**src/rtl/if_fetch_unit_pkg.sv**
```systemverilog
// ---- if_fetch_unit_pkg : redirect codes, bus widths and FIFO entry type (rev 1.0) ----
`default_nettype none

package if_fetch_unit_pkg;

  localparam int INST_ADDR_BUS = 32;
  localparam int INST_BUS      = 32;

  localparam logic [INST_ADDR_BUS-1:0] RESET_PC_VAL = 32'hBFC0_0000;

  localparam logic [1:0] JT_SEQ = 2'b00;
  localparam logic [1:0] JT_JR  = 2'b01;
  localparam logic [1:0] JT_J   = 2'b10;
  localparam logic [1:0] JT_BR  = 2'b11;

  typedef struct packed {
    logic [INST_ADDR_BUS-1:0] pc;
    logic [INST_BUS-1:0]      inst;
  } fetch_entry_t;

  function automatic logic [INST_ADDR_BUS-1:0] seq_pc(input logic [INST_ADDR_BUS-1:0] pc);
    return pc + 32'd4;
  endfunction

endpackage

`default_nettype wire

```
**src/rtl/ifetch_fifo.sv**
```systemverilog
// ---- ifetch_fifo : {pc, inst} circular buffer with keep-one selective flush (rev 1.0) ----
`default_nettype none

module ifetch_fifo
  import if_fetch_unit_pkg::*;
#(
  parameter int DEPTH = 2
) (
  input  logic                     clk,
  input  logic                     rst,
  input  logic                     push,
  input  fetch_entry_t             push_data,
  input  logic                     pop,
  input  logic                     flush,
  input  logic [INST_ADDR_BUS-1:0] keep_pc,
  output logic                     keep_hit,
  output logic [$clog2(DEPTH):0]   count,
  output logic                     head_valid,
  output fetch_entry_t             head
);

  localparam int PW = $clog2(DEPTH);
  localparam int CW = PW + 1;

  fetch_entry_t  mem [DEPTH];
  logic [PW-1:0] rd_ptr;
  logic [PW-1:0] wr_ptr;
  logic [PW-1:0] rd_next;
  logic [PW-1:0] wr_base;
  logic [PW-1:0] keep_idx;
  logic [CW-1:0] cnt_base;

  // first live entry, ignoring the one being popped, whose pc matches keep_pc
  always_comb begin
    keep_hit = 1'b0;
    keep_idx = rd_ptr;
    for (int i = 0; i < DEPTH; i++) begin
      if (!keep_hit && (i < int'(count)) && !(pop && (i == 0)) &&
          (mem[rd_ptr + PW'(i)].pc == keep_pc)) begin
        keep_hit = 1'b1;
        keep_idx = rd_ptr + PW'(i);
      end
    end
  end

  assign rd_next = rd_ptr + PW'(pop);

  always_comb begin
    if (flush) begin
      wr_base  = rd_next + PW'(keep_hit);
      cnt_base = CW'(keep_hit);
    end else begin
      wr_base  = wr_ptr;
      cnt_base = count - CW'(pop);
    end
  end

  always_ff @(posedge clk or posedge rst) begin
    if (rst) begin
      rd_ptr <= '0;
      wr_ptr <= '0;
      count  <= '0;
    end else begin
      rd_ptr <= rd_next;
      wr_ptr <= wr_base + PW'(push);
      count  <= cnt_base + CW'(push);
    end
  end

  // storage carries no reset: the head is masked while count is zero
  always_ff @(posedge clk) begin
    if (flush && keep_hit) mem[rd_next] <= mem[keep_idx];
    if (push)              mem[wr_base] <= push_data;
  end

  assign head_valid = (count != '0);
  assign head       = head_valid ? mem[rd_ptr] : '0;

endmodule

`default_nettype wire

```
**src/rtl/if_fetch_unit.sv**
```systemverilog
// ---- if_fetch_unit : fetch PC, single-outstanding imem requests, delay-slot aware redirects (rev 1.0) ----
`default_nettype none

module if_fetch_unit
  import if_fetch_unit_pkg::*;
#(
  parameter logic [INST_ADDR_BUS-1:0] RESET_PC   = RESET_PC_VAL,
  parameter int                       FIFO_DEPTH = 2
) (
  input  logic                     cpu_clk_50M,
  input  logic                     cpu_rst,
  input  logic                     stall,
  input  logic [1:0]               jtsel,
  input  logic [INST_ADDR_BUS-1:0] addr1,
  input  logic [INST_ADDR_BUS-1:0] addr2,
  input  logic [INST_ADDR_BUS-1:0] addr3,
  output logic                     imem_req,
  output logic [INST_ADDR_BUS-1:0] imem_addr,
  input  logic                     imem_gnt,
  input  logic                     imem_rvalid,
  input  logic [INST_BUS-1:0]      imem_rdata,
  output logic                     if_valid_o,
  output logic [INST_ADDR_BUS-1:0] if_pc_o,
  output logic [INST_BUS-1:0]      if_inst_o
);

  localparam int            CW      = $clog2(FIFO_DEPTH) + 1;
  localparam logic [CW-1:0] DEPTH_C = CW'(FIFO_DEPTH);

  logic [INST_ADDR_BUS-1:0] fetch_pc;
  logic [INST_ADDR_BUS-1:0] fetch_pc_nxt;
  logic [INST_ADDR_BUS-1:0] issued_addr;
  logic [INST_ADDR_BUS-1:0] redir_pc;
  logic [INST_ADDR_BUS-1:0] target;
  logic [INST_ADDR_BUS-1:0] dslot_pc;
  logic                     outstanding;
  logic                     discard;
  logic                     redir_pend;
  logic [CW-1:0]            fifo_count;
  fetch_entry_t             head;
  fetch_entry_t             push_data;
  logic                     fire, grant, resp, push, redirect;
  logic                     keep_hit, d_held, case1, case2;

  assign fire     = if_valid_o & ~stall;
  assign redirect = fire & (jtsel != JT_SEQ);
  assign dslot_pc = seq_pc(if_pc_o);

  always_comb begin
    case (jtsel)
      JT_JR:   target = addr3;
      JT_BR:   target = addr2;
      default: target = addr1;
    endcase
  end

  // issue only when the returning word is guaranteed a FIFO slot
  assign imem_req  = ~cpu_rst & ~outstanding & (fifo_count < DEPTH_C);
  assign imem_addr = fetch_pc;
  assign grant     = imem_req & imem_gnt;
  assign resp      = imem_rvalid & outstanding;

  assign d_held = keep_hit | (outstanding & ~discard & (issued_addr == dslot_pc));
  assign case2  = redirect & ~d_held & (fetch_pc == dslot_pc);
  assign case1  = redirect & ~case2;

  assign push      = resp & ~discard & ~(case1 & (issued_addr != dslot_pc));
  assign push_data = '{pc: issued_addr, inst: imem_rdata};

  always_comb begin
    fetch_pc_nxt = fetch_pc;
    if (grant)                      fetch_pc_nxt = redir_pend ? redir_pc : seq_pc(fetch_pc);
    if (case1 || (case2 && grant))  fetch_pc_nxt = target;
  end

  always_ff @(posedge cpu_clk_50M or posedge cpu_rst) begin
    if (cpu_rst) begin
      fetch_pc    <= RESET_PC;
      issued_addr <= '0;
      outstanding <= 1'b0;
      discard     <= 1'b0;
      redir_pend  <= 1'b0;
      redir_pc    <= '0;
    end else begin
      fetch_pc <= fetch_pc_nxt;
      if (grant) begin
        outstanding <= 1'b1;
        issued_addr <= fetch_pc;
      end else if (resp) begin
        outstanding <= 1'b0;
      end
      // a freshly granted non-delay-slot fetch under a redirect is stale at birth
      if (grant)                                                discard <= case1 & (fetch_pc != dslot_pc);
      else if (resp)                                            discard <= 1'b0;
      else if (case1 && outstanding && issued_addr != dslot_pc) discard <= 1'b1;
      if (grant) begin
        redir_pend <= 1'b0;
      end else if (case2) begin
        redir_pend <= 1'b1;
        redir_pc   <= target;
      end
    end
  end

  ifetch_fifo #(
    .DEPTH (FIFO_DEPTH)
  ) u_fifo (
    .clk        (cpu_clk_50M),
    .rst        (cpu_rst),
    .push       (push),
    .push_data  (push_data),
    .pop        (fire),
    .flush      (case1),
    .keep_pc    (dslot_pc),
    .keep_hit   (keep_hit),
    .count      (fifo_count),
    .head_valid (if_valid_o),
    .head       (head)
  );

  assign if_pc_o   = head.pc;
  assign if_inst_o = head.inst;

endmodule

`default_nettype wire

```
**config.mk**
```make
export PLATFORM = asap7
export DESIGN_NAME = if_fetch_unit
export DESIGN_NICKNAME = d
export VERILOG_FILES = /design/src/rtl/if_fetch_unit_pkg.sv /design/src/rtl/ifetch_fifo.sv /design/src/rtl/if_fetch_unit.sv
export SDC_FILE = /design/constraint.sdc
export NUM_CORES = 1
export LEC_CHECK = 0
export ABC_AREA = 1
export ABC_CLOCK_PERIOD_IN_PS = 1839
export BUFFER_PORTS_ARGS = -buffer_cell BUFx2_ASAP7_75t_R
export CORE_ASPECT_RATIO = 2
export CORE_UTILIZATION = 40
export CORNER = WC
export DETAILED_ROUTE_END_ITERATION = 16
export HOLD_SLACK_MARGIN = 5.0
export PLACE_DENSITY_LB_ADDON = 0.1
export SLEW_MARGIN = 10
export SYNTH_ARGS = -nofsm -noshare
export SYNTH_HDL_FRONTEND = slang
export SYNTH_HIERARCHICAL = 1
export SYNTH_MINIMUM_KEEP_SIZE = 0
export SYNTH_SLANG_ARGS = --single-unit
```
**constraint.sdc**
```tcl
# times in ps, capacitances in fF
create_clock -name cpu_clk_50M -period 1839 [get_ports cpu_clk_50M]
set_input_delay 275.85 -clock cpu_clk_50M [delete_from_list [all_inputs] [get_ports cpu_clk_50M]]
set_output_delay 275.85 -clock cpu_clk_50M [all_outputs]
set_load 2 [all_outputs]
```
**asap7_excerpts/config.mk**
```make
# From asap7/config.mk (excerpt)
# The design's config.mk overrides what is set with ?=.
export DONT_USE_CELLS          = *x1p*_ASAP7* *xp*_ASAP7*
export DONT_USE_CELLS          += SDF* ICG*
export IO_PLACER_H             ?= M4
export IO_PLACER_V             ?= M5
export PLACE_DENSITY ?= 0.60
export MIN_ROUTING_LAYER       ?= M2
export MIN_CLK_ROUTING_LAYER   ?= M4
export MAX_ROUTING_LAYER       ?= M7
```
**asap7_excerpts/tech.lef**
```lef
# From asap7/lef/asap7_tech_1x_201209.lef (excerpt)
LAYER M1
  TYPE ROUTING ;
  DIRECTION VERTICAL ;
  PITCH 0.036 ;
  WIDTH 0.018 ;
END M1
LAYER M2
  TYPE ROUTING ;
  DIRECTION HORIZONTAL ;
  WIDTH 0.018 ;
  PITCH 0.045 0.036 ;
END M2
LAYER M3
  TYPE ROUTING ;
  DIRECTION VERTICAL ;
  PITCH 0.036 ;
  WIDTH 0.018 ;
END M3
LAYER M4
  TYPE ROUTING ;
  DIRECTION HORIZONTAL ;
  PITCH 0.048 ;
  WIDTH 0.024 ;
END M4
LAYER M5
  TYPE ROUTING ;
  DIRECTION VERTICAL ;
  PITCH 0.048 ;
  WIDTH 0.024 ;
END M5
LAYER M6
  TYPE ROUTING ;
  DIRECTION HORIZONTAL ;
  PITCH 0.064 ;
  WIDTH 0.032 ;
END M6
LAYER M7
  TYPE ROUTING ;
  DIRECTION VERTICAL ;
  PITCH 0.064 ;
  WIDTH 0.032 ;
  TYPE ROUTING ;
  DIRECTION VERTICAL ;
END M7
# From asap7/lef/asap7sc7p5t_28_R_1x_220121a.lef (excerpt)
SITE asap7sc7p5t
  CLASS CORE ;
  SIZE 0.054 BY 0.270 ;
END asap7sc7p5t
```
**asap7_excerpts/setRC.tcl**
```tcl
# From asap7/setRC.tcl (excerpt)
# Resistance in kohm and capacitance in fF, per um of wire. Final timing uses extracted values instead.
set_layer_rc -layer M2 -resistance 4.62311E-02 -capacitance 1.84542E-01
set_layer_rc -layer M3 -resistance 3.63251E-02 -capacitance 1.53955E-01
set_layer_rc -layer M4 -resistance 2.03083E-02 -capacitance 1.89434E-01
set_layer_rc -layer M5 -resistance 1.93005E-02 -capacitance 1.71593E-01
set_layer_rc -layer M6 -resistance 1.18619E-02 -capacitance 1.76146E-01
set_layer_rc -layer M7 -resistance 1.25311E-02 -capacitance 1.47030E-01
set_wire_rc -signal -resistance 3.23151E-02 -capacitance 1.73323E-01
set_wire_rc -clock -resistance 5.13971E-02 -capacitance 1.44549E-01
```
**asap7_excerpts/cells.lib**
```liberty
/* Excerpt of the cell library that the flow read, with its values unchanged. It holds, for a
   selection of cell families, the type with the most instances after synthesis of run 1. It also
   covers part of the worst setup path after layout of run 1. Delay tables are given for some arcs
   of that path. Further tables are examples, with their first few index points only. All files have
   the units and conditions of the first. Everything else is left out. */
/* asap7/lib/NLDM/asap7sc7p5t_AO_RVT_SS_nldm_211120.lib.gz */
library (asap7sc7p5t_AO_RVT_SS_nldm_211120) {
  delay_model : table_lookup;
  capacitive_load_unit (1,ff);
  leakage_power_unit : "1pW";
  time_unit : "1ps";
  voltage_unit : "1V";
  nom_temperature : 100;
  nom_voltage : 0.63;
  operating_conditions (PVT_0P63V_100C) {
    process : 1;
    temperature : 100;
    voltage : 0.63;
  }
  lu_table_template (delay_template_7x7_x1) {
    variable_1 : input_net_transition;
    variable_2 : total_output_net_capacitance;
  }
  cell (AOI21x1_ASAP7_75t_R) {
    area : 0.11664;
    leakage_power () {
      value : 1808.77;
    }
    pin (Y) {
      direction : output;
      function : "(!A1 * !B) + (!A2 * !B)";
      timing () {
        related_pin : "A2";
        timing_sense : negative_unate;
        timing_type : combinational;
        cell_rise (delay_template_7x7_x1) {
          index_1 ("5, 10, 20, 40, 80, 160, 320");
          index_2 ("0.36, 0.72, 1.44, 2.88, 5.76, 11.52, 23.04");
          values ( \
            "12.5109, 14.838, 19.4455, 28.5967, 46.8341, 83.2848, 156.095", \
            "13.9075, 16.2542, 20.8773, 30.0598, 48.3105, 84.7338, 157.555", \
            "16.424, 18.8221, 23.4439, 32.6812, 50.951, 87.3792, 160.26", \
            "19.9613, 22.8421, 28.1972, 37.7186, 55.9967, 92.5412, 165.263", \
            "24.6821, 28.2825, 34.9589, 46.445, 66.3129, 102.806, 175.137", \
            "30.551, 35.4307, 43.721, 58.2718, 82.5245, 122.307, 196.061", \
            "38.846, 44.9548, 55.9164, 74.4732, 104.993, 154.73, 236.706" \
          );
        }
      }
    }
    pin (A1) {
      direction : input;
      capacitance : 1.02945;
      rise_capacitance : 1.02081;
      fall_capacitance : 1.02945;
    }
    pin (A2) {
      direction : input;
      capacitance : 0.885352;
      rise_capacitance : 0.885352;
      fall_capacitance : 0.883103;
    }
    pin (B) {
      direction : input;
      capacitance : 1.06635;
      rise_capacitance : 1.06635;
      fall_capacitance : 1.06424;
    }
  }
}
/* asap7/lib/NLDM/asap7sc7p5t_INVBUF_RVT_SS_nldm_220122.lib.gz */
library (asap7sc7p5t_INVBUF_RVT_SS_nldm_211120) {
  lu_table_template (delay_template_7x7_x1) {
    variable_1 : input_net_transition;
    variable_2 : total_output_net_capacitance;
  }
  cell (BUFx6f_ASAP7_75t_R) {
    area : 0.1458;
    pin (Y) {
      direction : output;
      function : "A";
      timing () {
        related_pin : "A";
        timing_sense : positive_unate;
        timing_type : combinational;
        cell_fall (delay_template_7x7_x1) {
          index_1 ("5, 10, 20, 40, 80, 160, 320");
          index_2 ("2.88, 5.76, 11.52, 23.04, 46.08, 92.16, 184.32");
          values ( \
            "23.4347, 26.8166, 32.4494, 42.4492, 61.4884, 99.0754, 174.014", \
            "25.3251, 28.6431, 34.2268, 44.2316, 63.2571, 100.827, 175.808", \
            "28.8082, 32.1925, 37.8381, 47.8333, 66.8814, 104.484, 179.415", \
            "35.6888, 39.0962, 44.7122, 54.6717, 73.7153, 111.175, 186.126", \
            "45.8207, 49.4843, 55.4354, 65.6246, 84.6795, 122.125, 197.015", \
            "59.1864, 63.2342, 69.599, 80.1976, 99.4632, 136.81, 211.456", \
            "76.2117, 80.7925, 87.8708, 99.0524, 118.571, 156.154, 230.7" \
          );
        }
      }
    }
    pin (A) {
      direction : input;
      capacitance : 1.11924;
      rise_capacitance : 1.11924;
      fall_capacitance : 1.11802;
    }
  }
  cell (INVx1_ASAP7_75t_R) {
    area : 0.04374;
    leakage_power () {
      value : 707.158;
    }
    pin (Y) {
      direction : output;
      function : "!A";
    }
    pin (A) {
      direction : input;
      capacitance : 0.578766;
      rise_capacitance : 0.578766;
      fall_capacitance : 0.578112;
    }
  }
}
/* asap7/lib/NLDM/asap7sc7p5t_SIMPLE_RVT_SS_nldm_211120.lib.gz */
library (asap7sc7p5t_SIMPLE_RVT_SS_nldm_211120) {
  lu_table_template (delay_template_7x7_x1) {
    variable_1 : input_net_transition;
    variable_2 : total_output_net_capacitance;
  }
  power_lut_template (power_template_7x7_x1) {
    variable_1 : input_transition_time;
    variable_2 : total_output_net_capacitance;
  }
  cell (NAND2x1_ASAP7_75t_R) {
    area : 0.08748;
    leakage_power () {
      value : 1019.9;
    }
    pin (Y) {
      direction : output;
      function : "(!A) + (!B)";
      timing () {
        related_pin : "A";
        timing_sense : negative_unate;
        timing_type : combinational;
        cell_fall (delay_template_7x7_x1) {
          index_1 ("5, 10, 20, 40, 80, 160, 320");
          index_2 ("0.72, 1.44, 2.88, 5.76, 11.52, 23.04, 46.08");
          values ( \
            "10.402, 13.6025, 19.934, 32.554, 57.7606, 108.158, 208.919", \
            "12.0322, 15.2586, 21.6163, 34.2424, 59.4611, 109.865, 210.637", \
            "14.6827, 18.1063, 24.5065, 37.1576, 62.3612, 112.783, 213.525", \
            "18.3263, 22.4295, 29.7093, 42.6, 67.7948, 118.3, 218.948", \
            "23.3257, 28.7459, 37.6811, 52.6073, 78.271, 128.941, 229.611", \
            "28.8695, 36.6375, 48.7152, 67.6634, 98.083, 150.588, 250.867", \
            "33.6787, 45.0014, 62.3365, 88.6727, 127.749, 188.975, 294.827" \
          );
        }
      }
      internal_power () {
        related_pin : "B";
        rise_power (power_template_7x7_x1) {
          index_1 ("5, 10");
          index_2 ("0.72, 1.44");
          values ( \
            "0.154834, 0.159677", \
            "0.148475, 0.154539" \
          );
        }
      }
    }
    pin (A) {
      direction : input;
      capacitance : 0.924899;
      rise_capacitance : 0.924899;
      fall_capacitance : 0.89242;
    }
    pin (B) {
      direction : input;
      capacitance : 0.924444;
      rise_capacitance : 0.924352;
      fall_capacitance : 0.924444;
    }
  }
  cell (NOR2x1_ASAP7_75t_R) {
    area : 0.08748;
    leakage_power () {
      value : 1352.53;
    }
    pin (Y) {
      direction : output;
      function : "(!A * !B)";
      internal_power () {
        related_pin : "B";
        rise_power (power_template_7x7_x1) {
          index_1 ("5, 10, 20");
          index_2 ("0.72, 1.44");
          values ( \
            "0.179063, 0.181669", \
            "0.174262, 0.177388", \
            "0.170389, 0.172932" \
          );
        }
      }
    }
    pin (A) {
      direction : input;
      capacitance : 0.940205;
      rise_capacitance : 0.913092;
      fall_capacitance : 0.940205;
    }
    pin (B) {
      direction : input;
      capacitance : 0.955654;
      rise_capacitance : 0.955654;
      fall_capacitance : 0.953931;
    }
  }
}
```
**Cells and area after synthesis of run 1, for the excerpt's cell types**

Cells by type:

| library cell | count | total area (sq um) |
|---|---|---|
| NOR2x1 | 666 | 58.262 |
| NAND2x1 | 598 | 52.313 |
| INVx1 | 469 | 20.514 |
| AOI21x1 | 421 | 49.105 |
| BUFx6f | 26 | 3.791 |
| other types (32) | 1545 | 223.701 |
| total | 3725 | 407.686 |

**Slew, load and delay along the final worst setup path of run 1**

With extracted wires. A load is pins plus wire; the timer also models wire resistance, so a delay can differ from the table's value at that load.

- Path kind: register -> register
- Clock arrival at the launching flip-flop: 105.8 ps

Arcs:

| library cell | arc | edges | wire delay to the input (ps) | slew at the input (ps) | fanout | load (fF) | arc delay (ps) |
|---|---|---|---|---|---|---|---|
| DFFASRHQNx1 | CLK -> QN | rise -> rise | 0.0 | 25.2 | 3 | 2.96 | 105.0 |
| BUFx6f | A -> Y | rise -> rise | 0.1 | 63.7 | 24 | 25.36 | 60.2 |
| BUFx6f | A -> Y | rise -> rise | 8.4 | 76.5 | 55 | 56.65 | 88.4 |
| NAND2x1 | A -> Y | rise -> fall | 15.4 | 163.8 | 3 | 2.51 | 45.9 |
| AND3x1 | B -> Y | fall -> fall | 0.1 | 51.0 | 5 | 6.26 | 62.2 |
| NAND2x1 | A -> Y | fall -> rise | 2.0 | 72.3 | 3 | 3.18 | 55.4 |
| NOR2x1 | A -> Y | rise -> fall | 0.6 | 66.4 | 3 | 3.38 | 47.2 |
| NAND2x1 | B -> Y | fall -> rise | 0.4 | 51.9 | 2 | 1.68 | 34.1 |
| NOR2x1 | B -> Y | rise -> fall | 0.2 | 43.8 | 5 | 6.40 | 51.6 |
| NAND2x1 | A -> Y | fall -> rise | 2.0 | 76.9 | 3 | 4.66 | 66.5 |
| NOR2x1 | B -> Y | rise -> fall | 1.7 | 88.4 | 3 | 3.06 | 49.2 |
| INVx1 | A -> Y | fall -> rise | 0.3 | 51.8 | 3 | 3.34 | 43.7 |
| [14 not listed] | -- | -- | -- | -- | -- | -- | -- |
| OAI21x1 | A1 -> Y | fall -> rise | 0.1 | 24.9 | 2 | 1.13 | 23.7 |
| INVx1 | A -> Y | rise -> fall | 0.0 | 30.3 | 5 | 4.32 | 34.9 |
| INVx1 | A -> Y | fall -> rise | 0.4 | 50.2 | 6 | 6.28 | 62.1 |
| NOR2x1 | A -> Y | rise -> fall | 1.0 | 100.2 | 2 | 1.87 | 46.1 |
| AO21x1 | B -> Y | fall -> fall | 0.1 | 46.1 | 2 | 1.79 | 47.2 |
| INVx1 | A -> Y | fall -> rise | 0.1 | 27.6 | 1 | 1.09 | 19.9 |
| OAI21x1 | A1 -> Y | rise -> fall | 0.1 | 23.6 | 2 | 2.47 | 23.2 |
| BUFx6f | A -> Y | fall -> fall | 0.3 | 39.4 | 41 | 64.12 | 74.8 |
| BUFx2 | A -> Y | fall -> fall | 9.6 | 134.1 | 10 | 14.62 | 96.0 |
| NAND3x1 | A -> Y | fall -> rise | 2.1 | 86.6 | 1 | 1.40 | 42.6 |
| OAI21x1 | B -> Y | rise -> fall | 0.1 | 72.8 | 1 | 1.03 | 29.1 |
| AOI21x1 | A2 -> Y | fall -> rise | 0.1 | 38.1 | 1 | 0.67 | 22.1 |

- Arrival time: 1831.3 ps
- Data required time: 1921.2 ps
- Slack: 89.9 ps

==> results of run 1 <==
-- routing by layer --
metal	vias up	global-route usage, %	share of wire [%]
M2	18358	25.9	32
M6	6	0	0
M5	6	4.67	5.1
M1	12173	-	-
M7	-	0.205	0.25
M4	229	2.11	5.2
M3	1361	34.5	57
-- flip-flops by register name (all words and copies together) (netlist names) --
| name | count |
|---|---|
| u_fifo/mem | 128 |
| imem_addr | 32 |
| redir_pc | 32 |
| redir_pend | 1 |
| u_fifo/rd_ptr | 1 |
| outstanding | 1 |
| u_fifo/count | 2 |
| discard | 1 |
| u_fifo/wr_ptr | 1 |
| issued_addr | 32 |
-- final timing paths --
| path | endpoint | slack [ps] | cells past startpoint |
|---|---|---|---|
| setup / recovery | u_fifo/mem[0][5]$_DFFE_PP_ | 90 | 37 |
| hold / removal | redir_pc[26]$_DFFE_PP0P_ | 81 | 1 |
| setup reg to reg | u_fifo/mem[0][5]$_DFFE_PP_ | 90 | 37 |
| hold reg to reg | redir_pc[26]$_DFFE_PP0P_ | 81 | 1 |
| max in group asynchronous | imem_addr[23]$_DFFE_PP1P_ | 1334 | 4 |
| min in group asynchronous | redir_pc[30]$_DFFE_PP0P_ | 198 | 2 |
-- stage by stage --
stage	power (mW)	hold slack [ps]	instances
5_1_grt	1.79	83.9	4267
3_3_place_gp	1.59	79.2	4236
3_5_place_dp	1.59	80.9	4236
4_1_cts	1.72	81.0	4262
2_1_floorplan	1.35	77.4	3825
6_report	1.72	80.7	4267
-- cell type report --
class,count,share of cell area (%)
clock buffer,19,1.72
clock inverter,7,0.268
inverter,475,4.85
multi-input combinational,2791,66.7
sequential,231,17.5
tap,332,2.22
tie,103,1.04
timing repair buffer,309,5.60
-- cell usage in the layout, fill, tap and decap left out, types with 9 or more instances in the layout --
cell,count
OAI21x1,404
AOI21x1,421
NOR3x1,35
BUFx2,269
AND3x1,86
AND4x1,9
DFFASRHQNx1,103
BUFx5,13
OA21x2,71
BUFx24,14
AND2x2,116
XOR2x2,46
NAND3x1,158
AO21x1,95
NAND2x1,598
BUFx6f,11
DFFHQNx1,128
INVx1,464
BUFx3,14
NOR2x1,666
TIEHIx1,103
AO22x1,35
-- power by group --
| group | total [mW] | leakage, nW | switching [mW] | internal [mW] |
|---|---|---|---|---|
| sequential | 0.251 | 663 | 0.0536 | 0.197 |
| clock | 0.125 | 182 | 0.0500 | 0.0747 |
| combinational | 1.35 | 3420 | 0.892 | 0.452 |
==> summary.txt, run 1 <==
Power and ir drop
  – P per Cell Area: around 4000 nW/um2
  – Leakage: approximately 4300 nW
  – Worst vdd ir: 1.31 mV

Placement
  – Post-DP HPWL: around 11000 um
  – Gp weighted congestion: about 0.66
  – Placed Area: about 430 um2
  – # port buffers: 232
  – Pre-CTS setup slack: 33.5 ps

Synth
  – Mapped Area: 408 um2
  – Gate count after technology mapping: roughly 3700
  – Yosys warns: 33
  – Post-Syn Area per Cell: 0.109 um2

Routing
  – Initial drt markers: 433
  – Wire per inst: 3.25 um
  – Vias: between 30000 and 40000
  – DR vias/cell: 7.53
  – Post-route DRC violation count: 0
  – Final ANT Viol Nets: 0
  – Wl on M2: 4470 um
  – M4 WL post-DR: 719 um
  – Total Wirelength: between 10000 and 15000 um
  – M3 WL post-DR: ~7900 um
  – First-pass detailed-route iteration total: 4

Global routing
  – Pin count of the biggest net entering global routing: 70
  – Grt total ovfl: 0
  – Total track usage: 14.1%
  – Vias in the first global route: 29067
  – First-pass GRT wire length: 19400 um

Die
  – Die ar.: 1160 um2
  – Row Count: 166
  – I/O pins: between 200 and 250
  – Die W: 24.6 um
  – Core ar.: approximately 1000 um2
  – Initial Util: 40.4%
  – DIE HEIGHT: ~47 um

Worst setup path
  – Crit Path Class: flip-flop to flip-flop
  – Kind of end point of the critical path: flip-flop
  – Worst-path fanout max: 55
  – R2R Path Start: u_fifo/rd_ptr$_DFF_PP0_
  – WP data required: just under 2000 ps
  – Crit path arrival time: 1831 ps
  – CP startpoint: u_fifo/rd_ptr$_DFF_PP0_
  – Largest delay share family, worst path: simple AND/OR/NAND/NOR gates
  – Startpoint Class: flip-flop
  – Slowest-stage cell, CP: DFFASRHQNx1
  – Worst path max stage delay: 105 ps
  – CP dominant cell by count: NAND2x1
  – Worst path bufs/invs: 11

Timing
  – Fin crit period: 1749 ps
  – Setup TNS: 0 ps
  – Final worst setup slack: about 90 ps
  – Max_slew headroom: 13.4%
  – Clock Skews: 11.6 ps
  – Final hold violations: 0
  – Slew @ Worst Pin: 277 ps
  – Final max-slew violation count: 0
  – RSZ-0062 raised after global routing: false
  – Fin crit share: 95.1%
  – Max frequency: 572 MHz
  – Total setup violations reported at the end of the flow: 0

Clock network
  – CTS max path bufs: 3
  – Post-CTS Setup Inserts: 0
  – Worst skew pair latency: around 110 ps
  – Clock Sinks: ~230
  – CTS H-tree depth: 1
  – CTS Hold Bufs: 0
  – Root buf cell: BUFx16f
  – Inserted Clock Buffers: 15
  – Clock slew at reported path FFs: 25 ps
  – Post-cts sizing count: 0
  – CTS tree: built

Finish
  – Layout fillers: 5734
  – Finished Cell Area: 435 um2
  – Area grow syn2layout: 6.77%
  – Layout net count: 4061
  – Multi-input logic area: between 200 and 300 um2
  – Fraction of layout cells with a size suffix above 1: roughly 15%
  – Flip-flop and latch area: 76.4 um2
  – N_diodes: 0
  – Fin util: 43.1%

Min path
  – Hold Path Class: flip-flop to flip-flop
  – Hold Startpoint: redir_pc[26]$_DFFE_PP0P_

Flow run
  – Max-cap violations: 0

Outcome
  – Status: finished, final reports clean
Power figures use the tool's default switching activity.
==> inputs of run 2 (changes only) <==
Settings changed: ABC_CLOCK_PERIOD_IN_PS 1839 to 1620, CTS_BUF_LIST set to BUFx4_ASAP7_75t_R BUFx8_ASAP7_75t_R BUFx16f_ASAP7_75t_R.
Clock period 1839 ps to 1620 ps, I/O delays scaled along.
==> summary.txt, run 2 (synthesized netlist as in run 1, its figures left out) <==
Flow run
  – Max-cap violations: 0 (unchanged)

Global routing
  – GR Util M2: 26.0% (+0.058 points)
  – First-pass GRT wire length: 19300 um (-0.17%)
  – Pin count of the biggest net entering global routing: 60 (-14%)
  – Total track usage: 14.1% (about the same)
  – M4 Use GR: 2.75% (+0.64 points)
  – Grt peak-use layer: M3
  – Grt total ovfl: 0 (unchanged)
  – M3 usage: 34.5% (-0.086 points)
  – Vias in the first global route: 29202 (+0.46%)

Min path
  – Worst Hold End: redir_pc[26]$_DFFE_PP0P_
  – Hold Startpoint: redir_pc[26]$_DFFE_PP0P_
  – Hold Path Class: flip-flop to flip-flop
  – WHS Path Cells: 1 (unchanged)

Routing
  – Wire per inst: 3.24 um (-0.29%)
  – First-pass detailed-route iteration total: 6 (+2)
  – Vias: 32392 (+0.81%)
  – Final ANT Viol Nets: 0 (unchanged)
  – Post-route DRC violation count: 0 (unchanged)
  – Total Wirelength: 13900 um (+0.45%)
  – DR vias/cell: 7.53 (about the same)
  – Initial drt markers: 351 (-19%)

Worst setup path
  – Crit Path Class: flip-flop to flip-flop
  – WP data required: 1696 ps (-225 ps)
  – End of the worst register-to-register path: u_fifo/mem[0][42]$_DFFE_PP_
  – Worst reg2reg setup slack: 44 ps (-46 ps)
  – R2R Path Start: u_fifo/rd_ptr$_DFF_PP0_
  – Crit path arrival time: 1652 ps (-179 ps)
  – Reg2reg path depth: 35 (-5.4%)
  – Worst-path fanout max: 27 (-51%)
  – CP dominant cell by count: NOR2x1
  – Slowest-stage cell, CP: DFFASRHQNx1
  – Largest delay share family, worst path: simple AND/OR/NAND/NOR gates
  – Startpoint Class: flip-flop
  – Kind of end point of the critical path: flip-flop
  – Worst path max stage delay: 100 ps (-5 ps)
  – Worst path bufs/invs: 11 (unchanged)

Finish
  – Finished Cell Area: 436 um2 (+0.15%)
  – Max FFs per register: 128 (unchanged)
  – Register with the most flip-flops: u_fifo/mem
  – Fin util: 43.2% (+0.065 points)
  – Fraction of layout cells with a size suffix above 1: 16.4% (+0.96 points)
  – Commonest non-fill, non-tap cells in the layout: NOR2x1, NAND2x1, INVx1, AOI21x1, OAI21x1
  – N_diodes: 0 (unchanged)
  – Cell Count, Final, Fillers Out: 4299 (+0.75%)
  – Commonest non-fill, non-tap cell in the layout: NOR2x1
  – Layout net count: 4093 (+0.79%)
  – Area grow syn2layout: 6.93%

Timing
  – Final worst setup slack: 44.1 ps (-45.8 ps)
  – Final hold violations: 0 (unchanged)
  – Max_slew headroom: 19.9% (+6.4 points)
  – Final max-slew violation count: 0 (unchanged)
  – RSZ-0062 raised after global routing: false
  – Clock Skews: 12.5 ps (+0.865 ps)
  – Setup TNS: 0 ps (unchanged)
  – Fin crit share: 97.3% (+2.2 points)
  – Total setup violations reported at the end of the flow: 0 (unchanged)
  – Fin crit period: 1576 ps (-173 ps)
  – Max frequency: 635 MHz (+11%)
  – Slew @ Worst Pin: 256 ps (-20.5 ps)
  – WHS: 79.2 ps (-1.52 ps)

Die
  – Die ar.: 1160 um2 (unchanged)
  – Row Count: 166 (unchanged)
  – I/O pins: 233 (unchanged)
  – DIE HEIGHT: 47.1 um (unchanged)
  – Initial Util: 40.4% (unchanged)
  – Die W: 24.6 um (unchanged)
  – Core ar.: 1010 um2 (unchanged)

Clock network
  – Clock slew at reported path FFs: 24 ps (about the same)
  – Post-cts sizing count: 0 (unchanged)
  – CTS tree: built
  – CTS max path bufs: 3 (unchanged)
  – CTS H-tree depth: 1 (unchanged)
  – Post-CTS Setup Inserts: 0 (unchanged)
  – Root buf cell: BUFx16f
  – CTS Hold Bufs: 0 (unchanged)
  – Clock Sinks: 231 (unchanged)
  – Worst skew pair latency: 106 ps (-4 ps)
  – Inserted Clock Buffers: 16 (+1)

Power and ir drop
  – Reg power frac: 14.6% (about the same)
  – Overall power: 1.95 mW (+13%)
  – Worst vdd ir: 1.77 mV (+35%)
  – Leakage: 4260 nW (-0.14%)
  – Net Sw Frac: 58.4% (+0.65 points)
  – Clock power frac: 6.1% (-1.1 points)
  – Part of the power in combinational logic: 79.3% (+1.1 points)
  – Psw: 1.14 mW (+14%)
  – P per Cell Area: 4470 nW/um2 (+13%)
  – Int Pwr: 0.807 mW (+11%)

Placement
  – Pre-CTS setup slack: 22.0 ps (-11.5 ps)
  – Gp weighted congestion: 0.674 (+1.6%)
  – # port buffers: 232 (unchanged)
  – Placed cell count: 4272 (+0.85%)
  – Post-DP HPWL: 11400 um (+0.39%)
  – Placed Area: 428 um2 (+0.62%)

Outcome
  – Status: finished, final reports clean
[run 2: changes by cell type in the layout (fill, tap and decap cells not counted), moves of 3 or more]
cell     before  now
AND3x1       86   81
AND3x2        0    5
BUFx10        3    0
BUFx16f       3   17
BUFx2       269  299
BUFx24       14    0
BUFx4         0    5
INVx1       464  461
INVx2         7   10
[run 2: final cells by class]
type	count	area, um2
fillers	5834	573
multi-input cells	2791	291
flip-flops and latches	231	76.4
repair buffers	340	26.5
inverters	475	21.2
well taps	332	9.68
clock buffers	20	5.76
tie cells	103	4.51
clock inverters	7	1.12
[run 2: worst max path at each step]
stage | depth (start not counted) | from | endpoint | slack (ps)
2_1_floorplan | 38 | u_fifo/count[1]$_DFF_PP0_ | u_fifo/mem[0][11]$_DFFE_PP_ | 99
3_3_place_gp | 36 | u_fifo/rd_ptr$_DFF_PP0_ | u_fifo/mem[0][15]$_DFFE_PP_ | 25
3_5_place_dp | 36 | u_fifo/rd_ptr$_DFF_PP0_ | u_fifo/mem[0][15]$_DFFE_PP_ | 22
4_1_cts | 37 | u_fifo/rd_ptr$_DFF_PP0_ | u_fifo/mem[0][15]$_DFFE_PP_ | 9
5_1_grt | 37 | u_fifo/rd_ptr$_DFF_PP0_ | u_fifo/mem[0][44]$_DFFE_PP_ | 1
6_report | 35 | u_fifo/rd_ptr$_DFF_PP0_ | u_fifo/mem[0][42]$_DFFE_PP_ | 44
[run 2: power groups by stage]
stage | registers, mW | logic (mW) | clock network, mW
finish | 0.284 | 1.55 | 0.120
global route | 0.288 | 1.60 | 0.125
CTS | 0.284 | 1.54 | 0.121
detailed placement | 0.288 | 1.53 | 0
global placement | 0.288 | 1.53 | 0
floorplan | 0.271 | 1.26 | 0
[run 2: metal layers]
metal,part of all wire (%),routed length [um],vias up
M3,57,7910,1481
M1,-,-,12238
M6,0,0,2
M7,0,0,-
M2,32,4520,18462
M4,6.2,856,207
M5,4.5,626,2
[run 2: worst register-to-register path, delay by kind of cell (launching register included)]
family,cells,stage delay (ps)
and+or+nand+nor,18,709
DFF,1,100
AOI/OAI and AO/OA,6,231
buffers and inverters,11,511
==> inputs of run 3 (changes only) <==
Settings changed: SYNTH_HIERARCHICAL 1 to not set, SYNTH_MINIMUM_KEEP_SIZE 0 to not set.
==> summary.txt, run 3 <==
Routing
  – Final ANT Viol Nets: 0 (unchanged)
  – DR vias/cell: 7.37 (-2.2%)
  – M3 WL post-DR: 5430 um (-31%)
  – M4 WL post-DR: 638 um (-25%)
  – Post-route DRC violation count: 0 (unchanged)
  – First-pass detailed-route iteration total: 4 (-2)
  – Initial drt markers: 346 (-1.4%)
  – Wl on M2: 3250 um (-28%)
  – Vias: 24500 (-24%)
  – Total Wirelength: 9940 um (-29%)
  – Wire per inst: 2.99 um (-7.6%)

Timing
  – Total setup violations reported at the end of the flow: 0 (unchanged)
  – RSZ-0062 raised after global routing: false
  – Final max-slew violation count: 0 (unchanged)
  – Setup TNS: 0 ps (unchanged)
  – Final hold violations: 0 (unchanged)
  – Clock Skews: 14.6 ps (+2.12 ps)
  – Fin crit share: 93.0% (-4.3 points)
  – Max frequency: 664 MHz (+4.6%)
  – Fin crit period: 1506 ps (-69.9 ps)
  – WHS: 82.8 ps (+3.56 ps)
  – Final worst setup slack: 114 ps (+69.9 ps)
  – Slew @ Worst Pin: 252 ps (-4.40 ps)
  – Max_slew headroom: 21.2% (+1.4 points)

Synth
  – Synth top area cells: NAND2x1, DFFASRHQNx1, DFFHQNx1
  – Top-area cell type share of the netlist area: 17.2%
  – Mapped Area: 315 um2 (-23%)
  – Post-Syn Area per Cell: 0.114 um2 (+4.0%)
  – Post-synthesis simple-gate area fraction: 35.6%
  – Sequential fraction of the synthesis area: 24.2%
  – Synth cell count leaders: NAND2x1, INVx1, AOI21x1
  – Compound-Gate Fraction of Synth Area: 28.2%
  – Area leader, netlist: NAND2x1
  – Yosys cell types: 38
  – Post-synth top flop: DFFHQNx1
  – Post-synthesis adder-cell area fraction: 0%
  – Main combinational cell family by area after synthesis: simple AND/OR/NAND/NOR gates
  – Xor-xnor portion of the synthesized cell area: approximately 3.1%
  – Share of flip-flops with an asynchronous set or reset: between 40% and 50%
  – Gate count after technology mapping: 2769 (-26%)
  – Seq cells post-synth: 231
  – Yosys warns: 1 (-97%)
  – Top-count cell post-synth: NAND2x1

Worst setup path
  – Crit path arrival time: 1610 ps (-42 ps)
  – End of the worst register-to-register path: u_fifo.mem[0][21]$_DFFE_PP_
  – Slowest-stage cell, CP: BUFx5
  – WP data required: 1724 ps (+28 ps)
  – Worst reg2reg setup slack: 114 ps (+70 ps)
  – Kind of end point of the critical path: flip-flop
  – Crit Path Class: flip-flop to flip-flop
  – Crit path cell chain: BUFx6f -> BUFx5 -> NOR2x1 -> OAI21x1 -> NOR2x1 -> NAND2x1 -> NOR2x2 -> NAND2x2 -> NOR2x1 -> AOI21x1 -> NOR2x2 -> NAND2x1 -> OAI21x1 -> NOR2x1 -> NAND2x1 -> OAI21x1 -> NOR2x1 -> AOI21x1 -> AOI21x1 -> BUFx5 -> AOI21x1 -> BUFx6f -> NAND2x1 -> NAND2x1
  – Worst path max stage delay: 120 ps (+20 ps)
  – Worst-path fanout max: 65 (+140%)
  – Startpoint Class: flip-flop
  – R2R Path Start: u_fifo.rd_ptr$_DFF_PP0_
  – Reg2reg path depth: 24 (-31%)

Die
  – Initial Util: 40.4% (about the same)
  – Row Count: 146 (-12%)
  – I/O pins: 233 (unchanged)
  – Die ar.: 911 um2 (-21%)
  – Die W: 21.9 um (-11%)
  – DIE HEIGHT: 41.7 um (-12%)
  – Core ar.: 781 um2 (-23%)

Placement
  – Post-DP HPWL: 7750 um (-32%)
  – Placed Area: 338 um2 (-21%)
  – Pre-CTS setup slack: 161 ps (+139 ps)
  – # port buffers: 232 (unchanged)
  – Gp weighted congestion: 0.645 (-4.2%)
  – Placed cell count: 3299 (-23%)

Global routing
  – Pin count of the biggest net entering global routing: 85 (+42%)
  – First-pass GRT wire length: 14300 um (-26%)
  – Grt total ovfl: 0 (unchanged)
  – Vias in the first global route: 22974 (-21%)
  – Total track usage: 12.9% (-1.2 points)

Outcome
  – Status: finished, final reports clean

Clock network
  – Post-cts sizing count: 0 (unchanged)
  – Root buf cell: BUFx8
  – Post-CTS Setup Inserts: 0 (unchanged)
  – Worst skew pair latency: 128 ps (+22 ps)
  – CTS H-tree depth: 1 (unchanged)
  – Clock Sinks: 231 (unchanged)
  – Inserted Clock Buffers: 15 (-1)
  – Clock slew at reported path FFs: 25 ps (about the same)
  – CTS max path bufs: 3 (unchanged)
  – CTS tree: built
  – CTS Hold Bufs: 0 (unchanged)

Finish
  – Finished Cell Area: 345 um2 (-21%)
  – Fraction of layout cells with a size suffix above 1: 19.2% (+2.8 points)
  – Cell Count, Final, Fillers Out: 3326 (-23%)
  – Commonest non-fill, non-tap cell in the layout: NAND2x1
  – Layout net count: 3160 (-23%)
  – Register with the most flip-flops: u_fifo.mem
  – Commonest non-fill, non-tap cells in the layout: NAND2x1, INVx1, AOI21x1, NOR2x1, BUFx2
  – N_diodes: 0 (unchanged)
  – Area grow syn2layout: 9.32%
  – Max FFs per register: 128 (unchanged)

Power and ir drop
  – Leakage: 3580 nW (-16%)
  – Worst vdd ir: 1.33 mV (-25%)
  – P per Cell Area: 3230 nW/um2 (-28%)

Min path
  – Worst Hold End: imem_addr[26]$_DFFE_PP1P_
  – WHS Path Cells: 1 (unchanged)
  – Hold Startpoint: imem_addr[26]$_DFFE_PP1P_
  – Hold Path Class: flip-flop to flip-flop

Flow run
  – Max-cap violations: 0 (unchanged)
[run 3: critical path, delay by kind of cell, from the launching register on]
family	cells	cell delay, ps
and+or+nand+nor	13	563
buffers and inverters	4	371
AOI/OAI and AO/OA	7	375
DFF	1	108
[run 3: worst max path at each step]
| stage | from | end | slack, ps | cells after the start |
|---|---|---|---|---|
| after detailed placement | u_fifo.rd_ptr$_DFF_PP0_ | u_fifo.mem[0][26]$_DFFE_PP_ | 161 | 24 |
| after global routing | u_fifo.rd_ptr$_DFF_PP0_ | u_fifo.mem[0][14]$_DFFE_PP_ | 71 | 24 |
| after floorplan | cpu_rst | imem_addr[6]$_DFFE_PP0P_ | 312 | 10 |
| after CTS | u_fifo.rd_ptr$_DFF_PP0_ | u_fifo.mem[1][19]$_DFFE_PP_ | 159 | 24 |
| after global placement | u_fifo.rd_ptr$_DFF_PP0_ | u_fifo.mem[0][14]$_DFFE_PP_ | 169 | 24 |
| final | u_fifo.rd_ptr$_DFF_PP0_ | u_fifo.mem[0][21]$_DFFE_PP_ | 114 | 24 |
[run 3: report_power, final]
group / switching (mW) / leakage [nW] / internal, mW / total, mW
combinational: 0.468 / 2840 / 0.274 / 0.745
sequential: 0.0431 / 612 / 0.216 / 0.260
clock: 0.0538 / 126 / 0.0557 / 0.110
[run 3: final cells by class]
cell class	instances	area, um2
fill	4259	436
timing repair buffer	282	22.0
sequential	231	76.4
multi-input combinational	2027	211
inverter	365	16.3
tie	103	4.51
clock buffer	19	5.29
clock inverter	7	0.860
tap	292	8.51
[run 3: cells by family (layout without fill, tap and decap cells)]
| group | after synthesis | in the layout |
|---|---|---|
| xor gates and xnor gates | 61 | 61 |
| other | 1 | 103 |
| buffers and inverters | 510 | 673 |
| and+or+nand+nor | 1177 | 1177 |
| DFF | 231 | 231 |
| AOI/OAI and AO/OA | 789 | 789 |
[run 3: metrics by stage]
| step | utilization (%) | power, mW |
|---|---|---|
| 2_1_floorplan | - | 0.872 |
| 3_3_place_gp | 43.3 | 1.00 |
| 3_5_place_dp | 43.3 | 1.01 |
| 4_1_cts | 44.1 | 1.12 |
| 5_1_grt | 44.1 | 1.16 |
| 6_report | 44.1 | 1.11 |
[run 3: metal layers]
layer	part of all wire (%)	track usage (%)	vias to the layer above
M2	33	24.7	13785
M5	6.3	5.33	0
M6	0	0	0
M7	0	0	-
M4	6.4	2.18	194
M1	-	-	9283
M3	55	29.8	1238
